File: src/rtl/ioctl_mem_arbiter.sv
// ioctl_mem_arbiter: shares one synchronous single-port RAM between a CPU port and a FIFO-buffered ioctl download stream.
module ioctl_mem_arbiter #(
  parameter int ADDR_W     = 16,
  parameter int FIFO_DEPTH = 4,
  parameter int CPU_BURST  = 8
) (
  input  logic              clk_sys,
  input  logic              reset,
  input  logic              ioctl_download,
  input  logic              ioctl_wr,
  input  logic [24:0]       ioctl_addr,
  input  logic [7:0]        ioctl_dout,
  input  logic              cpu_req,
  input  logic              cpu_we,
  input  logic [ADDR_W-1:0] cpu_addr,
  input  logic [7:0]        cpu_din,
  output logic              cpu_ack,
  output logic [7:0]        cpu_dout,
  output logic              mem_ce,
  output logic              mem_we,
  output logic [ADDR_W-1:0] mem_addr,
  output logic [7:0]        mem_din,
  input  logic [7:0]        mem_dout,
  output logic              dl_overflow,
  output logic              cpu_proto_err,
  output logic              dl_done
);
  localparam logic [2:0] IDLE = 3'd0, CPU_RD = 3'd1, CPU_RD_WAIT = 3'd2, CPU_WR = 3'd3, DL_WR = 3'd4;
  localparam int PW = $clog2(FIFO_DEPTH);
  localparam int BW = $clog2(CPU_BURST + 1);
  logic [2:0]        state_q, state_d;
  logic [ADDR_W+7:0] fifo_q [FIFO_DEPTH];
  logic [PW-1:0]     wp_q, rp_q;
  logic [PW:0]       cnt_q;
  logic [BW-1:0]     burst_q, burst_d;
  logic              pend_q, pwe_q, dl_q, armed_q;
  logic [ADDR_W-1:0] paddr_q;
  logic [7:0]        pdin_q;
  logic [ADDR_W+7:0] head;
  logic empty, full, idle, cpu_gnt, dl_gnt, push, push_ok, fin, busy, rise, fall, done_c;
  logic unused;
  assign unused = ^ioctl_addr[24:ADDR_W];
  always_comb begin
    empty   = cnt_q == '0;
    full    = cnt_q == (PW+1)'(FIFO_DEPTH);
    idle    = state_q == IDLE;
    cpu_gnt = idle & pend_q & (empty | (burst_q < BW'(CPU_BURST)));
    dl_gnt  = idle & ~cpu_gnt & ~empty;
    push    = ioctl_wr & ioctl_download;
    push_ok = push & (~full | dl_gnt);
    // the slot frees on the edge that issues cpu_ack, so back-to-back requests can chain
    fin     = (state_q == CPU_WR) | (state_q == CPU_RD_WAIT);
    busy    = pend_q & ~fin;
    rise    = ioctl_download & ~dl_q;
    fall    = dl_q & ~ioctl_download;
    done_c  = (armed_q | fall) & ~ioctl_download & empty & (state_q != DL_WR);
    head    = fifo_q[rp_q];
    state_d = cpu_gnt ? (pwe_q ? CPU_WR : CPU_RD) : dl_gnt ? DL_WR : (state_q == CPU_RD) ? CPU_RD_WAIT : IDLE;
    burst_d = (empty | dl_gnt) ? '0 : cpu_gnt ? burst_q + 1'b1 : burst_q;
  end
  always_ff @(posedge clk_sys)
    if (push_ok) fifo_q[wp_q] <= {ioctl_addr[ADDR_W-1:0], ioctl_dout};
  always_ff @(posedge clk_sys or posedge reset) begin
    if (reset) begin
      state_q       <= IDLE;
      wp_q          <= '0;
      rp_q          <= '0;
      cnt_q         <= '0;
      burst_q       <= '0;
      pend_q        <= 1'b0;
      pwe_q         <= 1'b0;
      paddr_q       <= '0;
      pdin_q        <= '0;
      dl_q          <= 1'b0;
      armed_q       <= 1'b0;
      cpu_ack       <= 1'b0;
      cpu_dout      <= '0;
      mem_ce        <= 1'b0;
      mem_we        <= 1'b0;
      mem_addr      <= '0;
      mem_din       <= '0;
      dl_overflow   <= 1'b0;
      cpu_proto_err <= 1'b0;
      dl_done       <= 1'b0;
    end else begin
      state_q       <= state_d;
      burst_q       <= burst_d;
      wp_q          <= push_ok ? wp_q + 1'b1 : wp_q;
      rp_q          <= dl_gnt ? rp_q + 1'b1 : rp_q;
      cnt_q         <= cnt_q + (PW+1)'(push_ok) - (PW+1)'(dl_gnt);
      pend_q        <= (cpu_req & ~busy) | (pend_q & ~fin);
      pwe_q         <= (cpu_req & ~busy) ? cpu_we : pwe_q;
      paddr_q       <= (cpu_req & ~busy) ? cpu_addr : paddr_q;
      pdin_q        <= (cpu_req & ~busy) ? cpu_din : pdin_q;
      dl_q          <= ioctl_download;
      armed_q       <= ~ioctl_download & ~done_c & (armed_q | fall);
      cpu_ack       <= fin;
      cpu_dout      <= (state_q == CPU_RD_WAIT) ? mem_dout : cpu_dout;
      mem_ce        <= cpu_gnt | dl_gnt;
      mem_we        <= dl_gnt | (cpu_gnt & pwe_q);
      mem_addr      <= cpu_gnt ? paddr_q : dl_gnt ? head[ADDR_W+7:8] : mem_addr;
      mem_din       <= cpu_gnt ? pdin_q : dl_gnt ? head[7:0] : mem_din;
      dl_overflow   <= (dl_overflow & ~rise) | (push & full & ~dl_gnt);
      cpu_proto_err <= (cpu_proto_err & ~rise) | (cpu_req & busy);
      dl_done       <= done_c;
    end
  end
endmodule

File: config.mk
export PLATFORM = asap7
export DESIGN_NAME = ioctl_mem_arbiter
export DESIGN_NICKNAME = d
export VERILOG_FILES = /design/src/rtl/ioctl_mem_arbiter.sv
export SDC_FILE = /design/constraint.sdc
export NUM_CORES = 1
export LEC_CHECK = 0
export ABC_AREA = 1
export CORE_ASPECT_RATIO = 0.5
export CORE_MARGIN = 2
export CORE_UTILIZATION = 25
export CORNER = TC
export CTS_BUF_LIST = BUFx2_ASAP7_75t_R BUFx4_ASAP7_75t_R BUFx8_ASAP7_75t_R
export CTS_CLUSTER_DIAMETER = 40
export DETAILED_ROUTE_END_ITERATION = 10
export DONT_BUFFER_PORTS = 1
export GPL_ROUTABILITY_DRIVEN = 1
export SLEW_MARGIN = 20
export SYNTH_ARGS = -nofsm -noshare
export SYNTH_HDL_FRONTEND = slang
export SYNTH_SLANG_ARGS = --single-unit
File: constraint.sdc
# times in ps, capacitances in fF
create_clock -name clk_sys -period 840 [get_ports clk_sys]
set_clock_uncertainty 10 [all_clocks]
set_input_delay 42 -clock clk_sys [delete_from_list [all_inputs] [get_ports clk_sys]]
set_output_delay 42 -clock clk_sys [all_outputs]
set_load 3 [all_outputs]
File: asap7_excerpts/config.mk
# Some lines of asap7/config.mk
# The design's config.mk overrides what is set with ?=.
export DONT_USE_CELLS          = *x1p*_ASAP7* *xp*_ASAP7*
export DONT_USE_CELLS          += SDF* ICG*
export PLACE_DENSITY ?= 0.60
export MIN_ROUTING_LAYER       ?= M2
export MIN_CLK_ROUTING_LAYER   ?= M4
export MAX_ROUTING_LAYER       ?= M7
File: asap7_excerpts/tech.lef
# Some lines of asap7/lef/asap7_tech_1x_201209.lef
LAYER M1
  TYPE ROUTING ;
  DIRECTION VERTICAL ;
  PITCH 0.036 ;
  WIDTH 0.018 ;
END M1
LAYER M2
  TYPE ROUTING ;
  DIRECTION HORIZONTAL ;
  WIDTH 0.018 ;
  PITCH 0.045 0.036 ;
END M2
LAYER M3
  TYPE ROUTING ;
  DIRECTION VERTICAL ;
  PITCH 0.036 ;
  WIDTH 0.018 ;
END M3
LAYER M4
  TYPE ROUTING ;
  DIRECTION HORIZONTAL ;
  PITCH 0.048 ;
  WIDTH 0.024 ;
END M4
LAYER M5
  TYPE ROUTING ;
  DIRECTION VERTICAL ;
  PITCH 0.048 ;
  WIDTH 0.024 ;
END M5
LAYER M6
  TYPE ROUTING ;
  DIRECTION HORIZONTAL ;
  PITCH 0.064 ;
  WIDTH 0.032 ;
END M6
LAYER M7
  TYPE ROUTING ;
  DIRECTION VERTICAL ;
  PITCH 0.064 ;
  WIDTH 0.032 ;
  TYPE ROUTING ;
  DIRECTION VERTICAL ;
END M7
# Some lines of asap7/lef/asap7sc7p5t_28_R_1x_220121a.lef
SITE asap7sc7p5t
  CLASS CORE ;
  SIZE 0.054 BY 0.270 ;
END asap7sc7p5t
File: asap7_excerpts/setRC.tcl
# Some lines of asap7/setRC.tcl
# Resistance in kohm and capacitance in fF, per um of wire. Final timing uses extracted values instead.
set_layer_rc -layer M2 -resistance 4.62311E-02 -capacitance 1.84542E-01
set_layer_rc -layer M3 -resistance 3.63251E-02 -capacitance 1.53955E-01
set_layer_rc -layer M4 -resistance 2.03083E-02 -capacitance 1.89434E-01
set_layer_rc -layer M5 -resistance 1.93005E-02 -capacitance 1.71593E-01
set_layer_rc -layer M6 -resistance 1.18619E-02 -capacitance 1.76146E-01
set_layer_rc -layer M7 -resistance 1.25311E-02 -capacitance 1.47030E-01
set_wire_rc -signal -resistance 3.23151E-02 -capacitance 1.73323E-01
set_wire_rc -clock -resistance 5.13971E-02 -capacitance 1.44549E-01
File: asap7_excerpts/cells.lib
/* Excerpt of the cell library that the flow read, with its values unchanged. It holds, for a
   selection of cell families, the type with the most instances after synthesis (run 1). Some cells
   of the worst setup path after synthesis (run 1) are included. Some of that path's arcs have their
   delay table, in full. Where several tables fit an arc's edges, the slowest sets its delay; tables
   that set no delay on this path are left out. Units and nominal conditions, the same in each file,
   are given once. Other cells, attributes and tables are omitted. */
/* asap7/lib/NLDM/asap7sc7p5t_AO_RVT_TT_nldm_211120.lib.gz */
library (asap7sc7p5t_AO_RVT_TT_nldm_211120) {
  delay_model : table_lookup;
  capacitive_load_unit (1,ff);
  leakage_power_unit : "1pW";
  time_unit : "1ps";
  voltage_unit : "1V";
  input_threshold_pct_fall : 50;
  input_threshold_pct_rise : 50;
  nom_temperature : 25;
  nom_voltage : 0.7;
  output_threshold_pct_fall : 50;
  output_threshold_pct_rise : 50;
  slew_lower_threshold_pct_fall : 10;
  slew_lower_threshold_pct_rise : 10;
  slew_upper_threshold_pct_fall : 90;
  slew_upper_threshold_pct_rise : 90;
  operating_conditions (PVT_0P7V_25C) {
    process : 1;
    temperature : 25;
    voltage : 0.7;
  }
  lu_table_template (delay_template_7x7_x1) {
    variable_1 : input_net_transition;
    variable_2 : total_output_net_capacitance;
  }
  cell (AO21x1_ASAP7_75t_R) {
    area : 0.08748;
    leakage_power () {
      value : 121.333;
    }
    pin (Y) {
      direction : output;
      function : "(A1 * A2) + (B)";
    }
    pin (A1) {
      direction : input;
      capacitance : 0.556025;
      rise_capacitance : 0.556025;
      fall_capacitance : 0.547479;
    }
    pin (A2) {
      direction : input;
      capacitance : 0.57002;
      rise_capacitance : 0.57002;
      fall_capacitance : 0.56961;
    }
    pin (B) {
      direction : input;
      capacitance : 0.570737;
      rise_capacitance : 0.56451;
      fall_capacitance : 0.570737;
    }
  }
  cell (AOI21x1_ASAP7_75t_R) {
    area : 0.11664;
    pin (Y) {
      direction : output;
      function : "(!A1 * !B) + (!A2 * !B)";
      timing () {
        related_pin : "A2";
        timing_sense : negative_unate;
        timing_type : combinational;
        cell_rise (delay_template_7x7_x1) {
          index_1 ("5, 10, 20, 40, 80, 160, 320");
          index_2 ("0.36, 0.72, 1.44, 2.88, 5.76, 11.52, 23.04");
          values ( \
            "8.81627, 10.2534, 13.0825, 18.6841, 29.846, 52.1161, 96.6249", \
            "10.205, 11.6247, 14.4887, 20.0967, 31.2791, 53.5571, 98.0454", \
            "12.4691, 14.1163, 17.1697, 22.8172, 33.9947, 56.2696, 100.784", \
            "15.6743, 17.6764, 21.3561, 27.8388, 39.3208, 61.6117, 106.311", \
            "20.0445, 22.7222, 27.3163, 35.4464, 48.9634, 72.4076, 117.14", \
            "26.1347, 29.6034, 35.6474, 46.218, 63.007, 91.2883, 138.723", \
            "35.3782, 39.8761, 47.9934, 61.3944, 83.2175, 118.549, 175.997" \
          );
        }
      }
    }
    pin (A1) {
      direction : input;
      capacitance : 1.11252;
      rise_capacitance : 1.09883;
      fall_capacitance : 1.11252;
    }
    pin (A2) {
      direction : input;
      capacitance : 0.963289;
      rise_capacitance : 0.963289;
      fall_capacitance : 0.962465;
    }
    pin (B) {
      direction : input;
      capacitance : 1.13437;
      rise_capacitance : 1.13437;
      fall_capacitance : 1.1324;
    }
  }
}
/* asap7/lib/NLDM/asap7sc7p5t_INVBUF_RVT_TT_nldm_220122.lib.gz */
library (asap7sc7p5t_INVBUF_RVT_TT_nldm_211120) {
  cell (INVx1_ASAP7_75t_R) {
    area : 0.04374;
    leakage_power () {
      value : 51.1588;
    }
    pin (Y) {
      direction : output;
      function : "!A";
    }
    pin (A) {
      direction : input;
      capacitance : 0.619928;
      rise_capacitance : 0.619928;
      fall_capacitance : 0.619647;
    }
  }
}
/* asap7/lib/NLDM/asap7sc7p5t_OA_RVT_TT_nldm_211120.lib.gz */
library (asap7sc7p5t_OA_RVT_TT_nldm_211120) {
  cell (OAI21x1_ASAP7_75t_R) {
    area : 0.11664;
    leakage_power () {
      value : 140.085;
    }
    pin (Y) {
      direction : output;
      function : "(!A1 * !A2) + (!B)";
    }
    pin (A1) {
      direction : input;
      capacitance : 1.1124;
      rise_capacitance : 1.1124;
      fall_capacitance : 1.09705;
    }
    pin (A2) {
      direction : input;
      capacitance : 0.952497;
      rise_capacitance : 0.952497;
      fall_capacitance : 0.952422;
    }
    pin (B) {
      direction : input;
      capacitance : 1.25069;
      rise_capacitance : 1.24855;
      fall_capacitance : 1.25069;
    }
  }
}
/* asap7/lib/NLDM/asap7sc7p5t_SIMPLE_RVT_TT_nldm_211120.lib.gz */
library (asap7sc7p5t_SIMPLE_RVT_TT_nldm_211120) {
  lu_table_template (delay_template_7x7_x1) {
    variable_1 : input_net_transition;
    variable_2 : total_output_net_capacitance;
  }
  cell (NAND2x1_ASAP7_75t_R) {
    area : 0.08748;
    leakage_power () {
      value : 91.2355;
    }
    pin (Y) {
      direction : output;
      function : "(!A) + (!B)";
    }
    pin (A) {
      direction : input;
      capacitance : 0.990183;
      rise_capacitance : 0.990183;
      fall_capacitance : 0.953971;
    }
    pin (B) {
      direction : input;
      capacitance : 0.990331;
      rise_capacitance : 0.988843;
      fall_capacitance : 0.990331;
    }
  }
  cell (NAND2x2_ASAP7_75t_R) {
    area : 0.1458;
    pin (Y) {
      direction : output;
      function : "(!A) + (!B)";
      timing () {
        related_pin : "A";
        timing_sense : negative_unate;
        timing_type : combinational;
        cell_rise (delay_template_7x7_x1) {
          index_1 ("5, 10, 20, 40, 80, 160, 320");
          index_2 ("1.44, 2.88, 5.76, 11.52, 23.04, 46.08, 92.16");
          values ( \
            "10.308, 13.3441, 19.0595, 30.568, 53.4593, 99.1586, 190.513", \
            "12.0015, 14.9962, 20.89, 32.3737, 55.2773, 100.898, 192.259", \
            "15.6461, 18.69, 24.5359, 36.0475, 58.9927, 104.532, 195.885", \
            "21.1904, 25.2834, 32.0861, 43.7188, 66.3631, 112.205, 203.298", \
            "28.903, 34.6813, 43.8463, 58.3173, 81.7271, 126.992, 217.873", \
            "40.2223, 47.9293, 60.3941, 80.5302, 110.895, 157.637, 248.58", \
            "56.9282, 67.1518, 84.3181, 111.403, 153.341, 214.891, 310.729" \
          );
        }
      }
    }
    pin (A) {
      direction : input;
      capacitance : 1.92205;
      rise_capacitance : 1.92205;
      fall_capacitance : 1.84754;
    }
    pin (B) {
      direction : input;
      capacitance : 2.03952;
      rise_capacitance : 2.03814;
      fall_capacitance : 2.03952;
    }
  }
  cell (XOR2x2_ASAP7_75t_R) {
    area : 0.16038;
    pin (Y) {
      direction : output;
      function : "(A * !B) + (!A * B)";
      timing () {
        related_pin : "A";
        timing_sense : negative_unate;
        timing_type : combinational;
        when : "B";
        cell_rise (delay_template_7x7_x1) {
          index_1 ("5, 10, 20, 40, 80, 160, 320");
          index_2 ("1.44, 2.88, 5.76, 11.52, 23.04, 46.08, 92.16");
          values ( \
            "32.1664, 35.9781, 42.4961, 54.3811, 77.389, 123.055, 214.219", \
            "33.7981, 37.603, 44.1245, 56.008, 79.0165, 124.686, 215.851", \
            "37.0541, 40.8184, 47.3287, 59.2474, 82.2672, 127.932, 219.091", \
            "42.2355, 46.0374, 52.5525, 64.4496, 87.4534, 133.127, 224.293", \
            "49.7168, 53.4988, 60.0022, 71.8853, 94.9062, 140.581, 231.742", \
            "60.4818, 64.2792, 70.7983, 82.6947, 105.759, 151.316, 242.581", \
            "75.8531, 79.6903, 86.2592, 98.2232, 121.258, 166.924, 257.978" \
          );
        }
      }
    }
    pin (A) {
      direction : input;
      capacitance : 0.920837;
      rise_capacitance : 0.839147;
      fall_capacitance : 0.920837;
    }
    pin (B) {
      direction : input;
      capacitance : 0.972031;
      rise_capacitance : 0.972031;
      fall_capacitance : 0.964337;
    }
  }
}
# The excerpt's cells in the synthesized netlist (run 1)

Cells by type:

| library cell     | count | area of all instances (um2) |
|---|---|---|
| NAND2x1          | 156   | 13.647 |
| INVx1            | 110   | 4.811 |
| AO21x1           | 107   | 9.360 |
| OAI21x1          | 99    | 11.547 |
| AOI21x1          | 29    | 3.383 |
| XOR2x2           | 7     | 1.123 |
| NAND2x2          | 1     | 0.146 |
| other types (22) | 405   | 83.733 |
| total            | 914   | 127.750 |

# Slew, load and delay along the worst setup path after synthesis (run 1)

OpenSTA, ideal clock, no wires.

Kind: register to register
Clock arrival at the launching flip-flop: 0.0 ps

Arcs:

| library cell | arc     | edge in and out | input slew (ps) | load capacitance (fF) | cell delay (ps) | output arrival (ps) |
|---|---|---|---|---|---|---|
| DFFASRHQNx1  | CLK->QN | rise->fall      | 0.0             | 3.60                  | 68.8            | 68.8 |
| NAND2x2      | A->Y    | fall->rise      | 42.7            | 3.69                  | 27.9            | 96.7 |
| INVx1        | A->Y    | rise->fall      | 30.2            | 0.96                  | 13.0            | 109.8 |
| AOI21x1      | A2->Y   | fall->rise      | 14.0            | 5.31                  | 30.6            | 140.4 |
| OAI21x1      | A1->Y   | rise->fall      | 55.9            | 4.51                  | 29.2            | 169.6 |
| NOR2x1       | B->Y    | fall->rise      | 38.6            | 3.79                  | 31.1            | 200.7 |
| INVx1        | A->Y    | rise->fall      | 41.9            | 1.11                  | 16.0            | 216.6 |
| AOI21x1      | A1->Y   | fall->rise      | 17.4            | 1.58                  | 16.4            | 233.1 |
| INVx1        | A->Y    | rise->fall      | 28.7            | 1.49                  | 15.5            | 248.6 |
| FAx1         | CI->CON | fall->rise      | 16.9            | 0.97                  | 24.2            | 272.8 |
| XOR2x2       | B->Y    | rise->fall      | 41.7            | 0.92                  | 32.3            | 305.2 |
| XOR2x2       | A->Y    | fall->rise      | 10.7            | 0.56                  | 31.7            | 336.9 |

Arrival: 336.9 ps
Required time: 811.1 ps
Setup slack: 474.2 ps

==> metrics, run 1 <==
status=complete, no violations; Syn. warnings=1; Pre-antenna DRT Iters=3; Die H=~20 um; final hold violations=0; Reg clk slew, reported paths=20 ps; period utilization=0.604; Seq cells post-synth=176; Yosys cell types=29; Avg Synthesized Cell Area=about 0.14 sq um; Synth area leaders=DFFASRHQNx1 (24%), DFFHQNx1 (22%), NAND2x1 (11%), OAI21x1 (9.0%), AO21x1 (7.3%); nets=around 1,200; Ant. Diodes=0; vias per cell=around 6.8; Detailed Route Iter0 Violations=159; HP Class=input pin to register; Die X=36.0 um; Die ar.=719 sq um; WHS Endpoint=fifo_q[1][5]$_DFFE_PP_; critical path, cell by cell=BUFx3, NAND2x1, NOR2x1, BUFx3, NAND2x1, BUFx2, OAI21x1; Core Rows=58; CTS resizes=0; Core Footprint=500 sq um; RePlAce Congestion=0.550; biggest area consumer among synthesized cells=DFFASRHQNx1; Max Cap Viol=0; routed via count=~8,600; CP Max Fanout=48; Final Max Slew Viols=0; Lkg Pwr=104 nW; arrival time worst endpoint=554 ps; Final setup viols=0; Syn-to-layout area delta=16.6%; final cell utilization of the core=0.298; Ports=109; critical register-to-register path endpoint=fifo_q[1][8]$_DFFE_PP_; Routed Wire Length=2.72 mm; TritonCTS clock tree=built; Setup crit end kind=register; most common flop cell mapped by yosys=DFFHQNx1; htree depth=4; VDD IR max=0.00262 V; CP top delay family=buffers and inverters; routed len/inst=2.15 um; Critical Path Start Type=register; postcts setup bufs=0; number of global-route vias before repair=8,056; register area share after synthesis=0.457; Final HPWL DP=1.84 mm; Critical Path RT=887 ps; critical path class=register to register; Rel. slew slack=0.272; share of post-route cells with drive strength above 1=0.212; Slew @ Worst Pin=~230 ps; CTS root buffer=BUFx8; reg2reg setup slack=333 ps; Max stage delay cell, worst path=DFFASRHQNx1; crit path buf inv count=3; pwr/cell area=9580 nW/um^2; min cycle time layout=507 ps; first-pass GRT wire length=4.21 mm; largest net degree at the start of global routing=between 80 and 90; top post-synthesis cells by count=NAND2x1 (156), INVx1 (110), AO21x1 (107), OAI21x1 (99), DFFHQNx1 (96); GRT Residual Overflow=0; Max Clk Rate=1970 MHz; async set-reset flop share out of synthesis=0.455; clk buf depth=2; max incr delay on CP=146 ps; Mapped Area=between 100 and 150 sq um; worst skew pair latency=66 ps; Starting Density=0.256; fillers=2,144; top cell type's share of synthesized area=0.237; FF-to-FF Start=wp_q[1]$_DFFE_PP0P_; CTS buffer count=17; Hold Startpoint=ioctl_dout[5]; # DRC=0; RSZ-0062 raised after global routing=no; Post-Synthesis Cells=roughly 910; Total Neg Setup Slack=0 ps; most frequent cell after synthesis=NAND2x1; # clock sinks=176; port buffer count=0; Total Routing Usage GR=0.0447; Worst Hold Depth=3; worst-case reg-to-reg path depth=7; Post-DRT Antenna Nets=0
-- worst reg2reg max path, delay by kind of cell, from the launching register on --
kind / cells / stage delay [ps]
and+or+nand+nor: 3 / 152
buffers and inverters: 3 / 181
DFF: 1 / 146
AOI/OAI and AO/OA: 1 / 10
-- state kept, by name, summed over array words and instances (netlist names), 2 cells and up --
name and cells:
burst_q 4, cnt_q 3, cpu_dout 8, fifo_q 96
mem_addr 16, mem_din 8, paddr_q 16, pdin_q 8
rp_q 2, state_q 3, wp_q 2
-- area by class of cell --
cell class,count,area [sq um],share of cell area
well taps,146,4.26,0.0286
repair buffers,161,12.9,0.0865
clock inverters,15,2.71,0.0182
flip-flops and latches,176,58.3,0.391
inverters,110,4.86,0.0326
multi-input cells,563,59.5,0.399
clock buffers,17,2.97,0.0200
tie cells,80,3.50,0.0235
-- metal layers --
layer | vias to the layer above | routed length (um) | track usage
M4 | 123 | 141 | 0.00809
M5 | 0 | 165 | 0.0194
M7 | - | 0 | 0
M2 | 4793 | 985 | 0.0926
M3 | 368 | 1430 | 0.0963
M6 | 0 | 0 | 0
M1 | 3294 | - | -
-- how the worst max path moves through the flow --
stage          cells after the start                     end                  from
5_1_grt                           11      cnt_q[2]$_DFF_PP0_  state_q[0]$_DFF_PP0_
2_1_floorplan                     11      cnt_q[2]$_DFF_PP0_    cnt_q[0]$_DFF_PP0_
3_5_place_dp                      11      cnt_q[2]$_DFF_PP0_  state_q[0]$_DFF_PP0_
6_report                           7  fifo_q[1][8]$_DFFE_PP_   wp_q[1]$_DFFE_PP0P_
3_3_place_gp                      11      cnt_q[2]$_DFF_PP0_  state_q[0]$_DFF_PP0_
4_1_cts                           11      cnt_q[2]$_DFF_PP0_  state_q[0]$_DFF_PP0_
-- cell families (layout without fill, tap and decap cells) --
group | count (synthesis) | count (layout) | synth area share
other | 1 | 80 | 0.000342
adders and majority gates | 1 | 1 | 0.00160
AOI/OAI and AO/OA | 290 | 290 | 0.243
and+or+nand+nor | 265 | 265 | 0.212
buffers and inverters | 174 | 303 | 0.0776
xor gates and xnor gates | 7 | 7 | 0.00879
DFF | 176 | 176 | 0.457
-- through the flow --
step	std cells	hold slack (ps)	total power, W	instance area (sq um)	setup WS (ps)
floorplan	993	21.6	0.00114	131	474
CTS	1262	0.440	0.00142	148	339
global route	1268	0.783	0.00148	149	317
global placement	1086	22.6	0.00120	131	347
detailed placement	1086	22.6	0.00121	131	345
finish	1268	2.06	0.00143	149	333
-- layout by cell type, fill, tap and decap left out, drive strengths merged --
cell type and n:
OR2 1, OA21 27, AND2 3, AO22 1
INV 119, AO32 2, AND3 13, NAND2 157
AOI21 29, DFFHQN 96, BUF 178, OR3 25
TIEHI 80, DFFASRHQN 80, AOI211 1, CKINVDC 6
AOI22 24, NAND3 49, NOR3 1, FA 1
NOR2 16, AO21 107, XOR2 7, OAI21 99
-- timing repair --
| action | in CTS | in global routing |
|---|---|---|
| endpoints found under the setup margin | 0 | 0 |
| endpoints found under the hold margin | 135 | 19 |
| hold buffers | 144 | 2 |
-- where the power goes --
| group | switching (W) | total [W] | internal [W] |
|---|---|---|---|
| combinational | 0.000401 | 0.000690 | 0.000289 |
| clock | 0.000103 | 0.000183 | 0.0000797 |
| sequential | 0.0000965 | 0.000554 | 0.000458 |
No activity file was read; power rests on OpenSTA's default activity.
==> run 2, diff against run 1 <==
==> constraint.sdc (replaced) <==
# times in ps, capacitances in fF
create_clock -name clk_sys -period 490 [get_ports clk_sys]
set_clock_uncertainty 10 [all_clocks]
set_input_delay 24.5 -clock clk_sys [delete_from_list [all_inputs] [get_ports clk_sys]]
set_output_delay 24.5 -clock clk_sys [all_outputs]
set_load 3 [all_outputs]
==> run 2 against run 1 <==
Compared with the run above:
- global-route usage grew 0.29 points
- largest cell class unchanged
- critical path depth grew 2
- clock power grew 73%
- largest power group unchanged
- clock-buffer cell count is the same
- sequential share of layout area shrank 1.7 points
==> metrics, run 2 (synthesis results as in run 1) <==
# DRC=0; max incr delay on CP=approximately 99 ps; htree depth=4; Die ar.=roughly 720 sq um; nets=1,284; max reg flops=96; clk buf depth=2; RSZ-0062 raised after global routing=no; Setup crit end kind=register; routed via count=9,078; CTS buffer count=17; total power=~0.0025 W; Core Footprint=500 sq um; pwr/cell area=approximately 16,000 nW/um^2; Slew @ Worst Pin=242 ps; Ant. Diodes=0; CTS resizes=0; Core Rows=58; Die H=20.0 um; design area=approximately 160 sq um; Reg clk slew, reported paths=20 ps; period utilization=0.900; Ports=109; critical path class=register to register; critical path, cell by cell=NAND3x1, AOI211x1, OAI21x1, NOR2x1, BUFx6f, NAND2x1, BUFx2, OAI21x1, BUFx2; pre-CTS setup slack=77.4 ps; vias per cell=about 6.6; VDD IR max=0.00441 V; Detailed Route Iter0 Violations=147; Final WS setup=49.1 ps; placed cell area=132 sq um; Syn-to-layout area delta=21.8%; Worst Hold Depth=4; first-pass GRT wire length=4.48 mm; arrival time worst endpoint=~490 ps; status=complete, no violations; commonest cells after routing, fill and taps aside=BUFx2 (244), NAND2x1 (156), INVx1 (108), AO21x1 (106), OAI21x1 (99); GRT Residual Overflow=0; largest net degree at the start of global routing=80; CTS root buffer=BUFx8; fillers=around 2,100; final hold violations=0; Total Neg Setup Slack=0 ps; Final Max Slew Viols=0; CP Launch Point=state_q[0]$_DFF_PP0_; most common cell after layout, fill and taps aside=BUFx2; Routed Wire Length=2.89 mm; Final HPWL DP=1.85 mm; Lkg Pwr=111 nW; Post-DRT Antenna Nets=0; Hold Startpoint=ioctl_dout[5]; # clock sinks=176; Largest regs=fifo_q: 96 flops, mem_addr: 16 flops, paddr_q: 16 flops; Critical Path Start Type=register; FF-to-FF Start=state_q[0]$_DFF_PP0_; Top reg by flops=fifo_q; final cell utilization of the core=0.311; number of global-route vias before repair=8,506; TritonCTS clock tree=built; routed len/inst=2.11 um; WHS Endpoint=fifo_q[2][5]$_DFFE_PP_; worst skew pair latency=between 60 and 70 ps; worst-case reg-to-reg path depth=9; Total Routing Usage GR=0.0476; Starting Density=0.256; Max Cap Viol=0; min cycle time layout=441 ps; Max stage delay cell, worst path=DFFASRHQNx1; Final setup viols=0; Max Clk Rate=2270 MHz; Rel. slew slack=0.243; share of post-route cells with drive strength above 1=0.278; CP Max Fanout=48; HP Class=input pin to register; RePlAce Congestion=0.546; critical register-to-register path endpoint=fifo_q[0][17]$_DFFE_PP_; port buffer count=0; reg2reg setup slack=49 ps; Pre-antenna DRT Iters=4; Critical Path RT=544 ps; Die X=~36 um
==> run 2: critical path, delay by kind of cell, from the launching register on <==
family                 cells  cell delay [ps]
AO/OA/AOI/OAI              3              110
buffers and inverters      3               95
flip-flops                 1               99
AND/OR/NAND/NOR            3              107
==> run 2: per-layer routing <==
metal / wire length [um] / share of wire / track usage
M5: 165 / 0.057 / 0.0192
M6: 0 / 0 / 0
M4: 149 / 0.052 / 0.00825
M7: 0 / 0 / 0
M3: 1530 / 0.53 / 0.102
M2: 1040 / 0.36 / 0.101
==> run 2: worst max path at each step <==
stage / to / slack [ps]
floorplan: cnt_q[2]$_DFF_PP0_ / 124
global placement: cnt_q[2]$_DFF_PP0_ / 80
detailed placement: cnt_q[2]$_DFF_PP0_ / 77
CTS: fifo_q[1][12]$_DFFE_PP_ / 56
global route: fifo_q[1][10]$_DFFE_PP_ / 31
finish: fifo_q[0][17]$_DFFE_PP_ / 49
==> run 2: power by group <==
| group | total (W) | leakage (nW) | internal, W | switching (W) |
|---|---|---|---|---|
| combinational | 0.00124 | 68.0 | 0.000521 | 0.000722 |
| sequential | 0.000935 | 36.5 | 0.000785 | 0.000150 |
| clock | 0.000317 | 6.04 | 0.000138 | 0.000179 |
==> run 2: cell type report <==
cell class / count / area (sq um) / area share
clock buffer: 17 / 2.97 / 0.0191
clock inverter: 15 / 2.39 / 0.0154
inverter: 110 / 4.86 / 0.0312
multi-input combinational: 563 / 59.5 / 0.382
sequential: 176 / 58.3 / 0.375
tap: 146 / 4.26 / 0.0274
tie: 80 / 3.50 / 0.0225
timing repair buffer: 264 / 19.8 / 0.127
==> run 2: repair_timing <==
| action | CTS | global route |
|---|---|---|
| setup buffers | 0 | 0 |
| endpoints found under the setup margin | 0 | 0 |
| hold buffers | 226 | 18 |
| endpoints found under the hold margin | 217 | 19 |
==> run 2: per-stage QoR <==
step,hold slack [ps],cells
6_report,1.16,1371
4_1_cts,-13.4,1353
3_3_place_gp,5.09,1095
5_1_grt,0.160,1371
2_1_floorplan,4.12,993
3_5_place_dp,5.10,1095
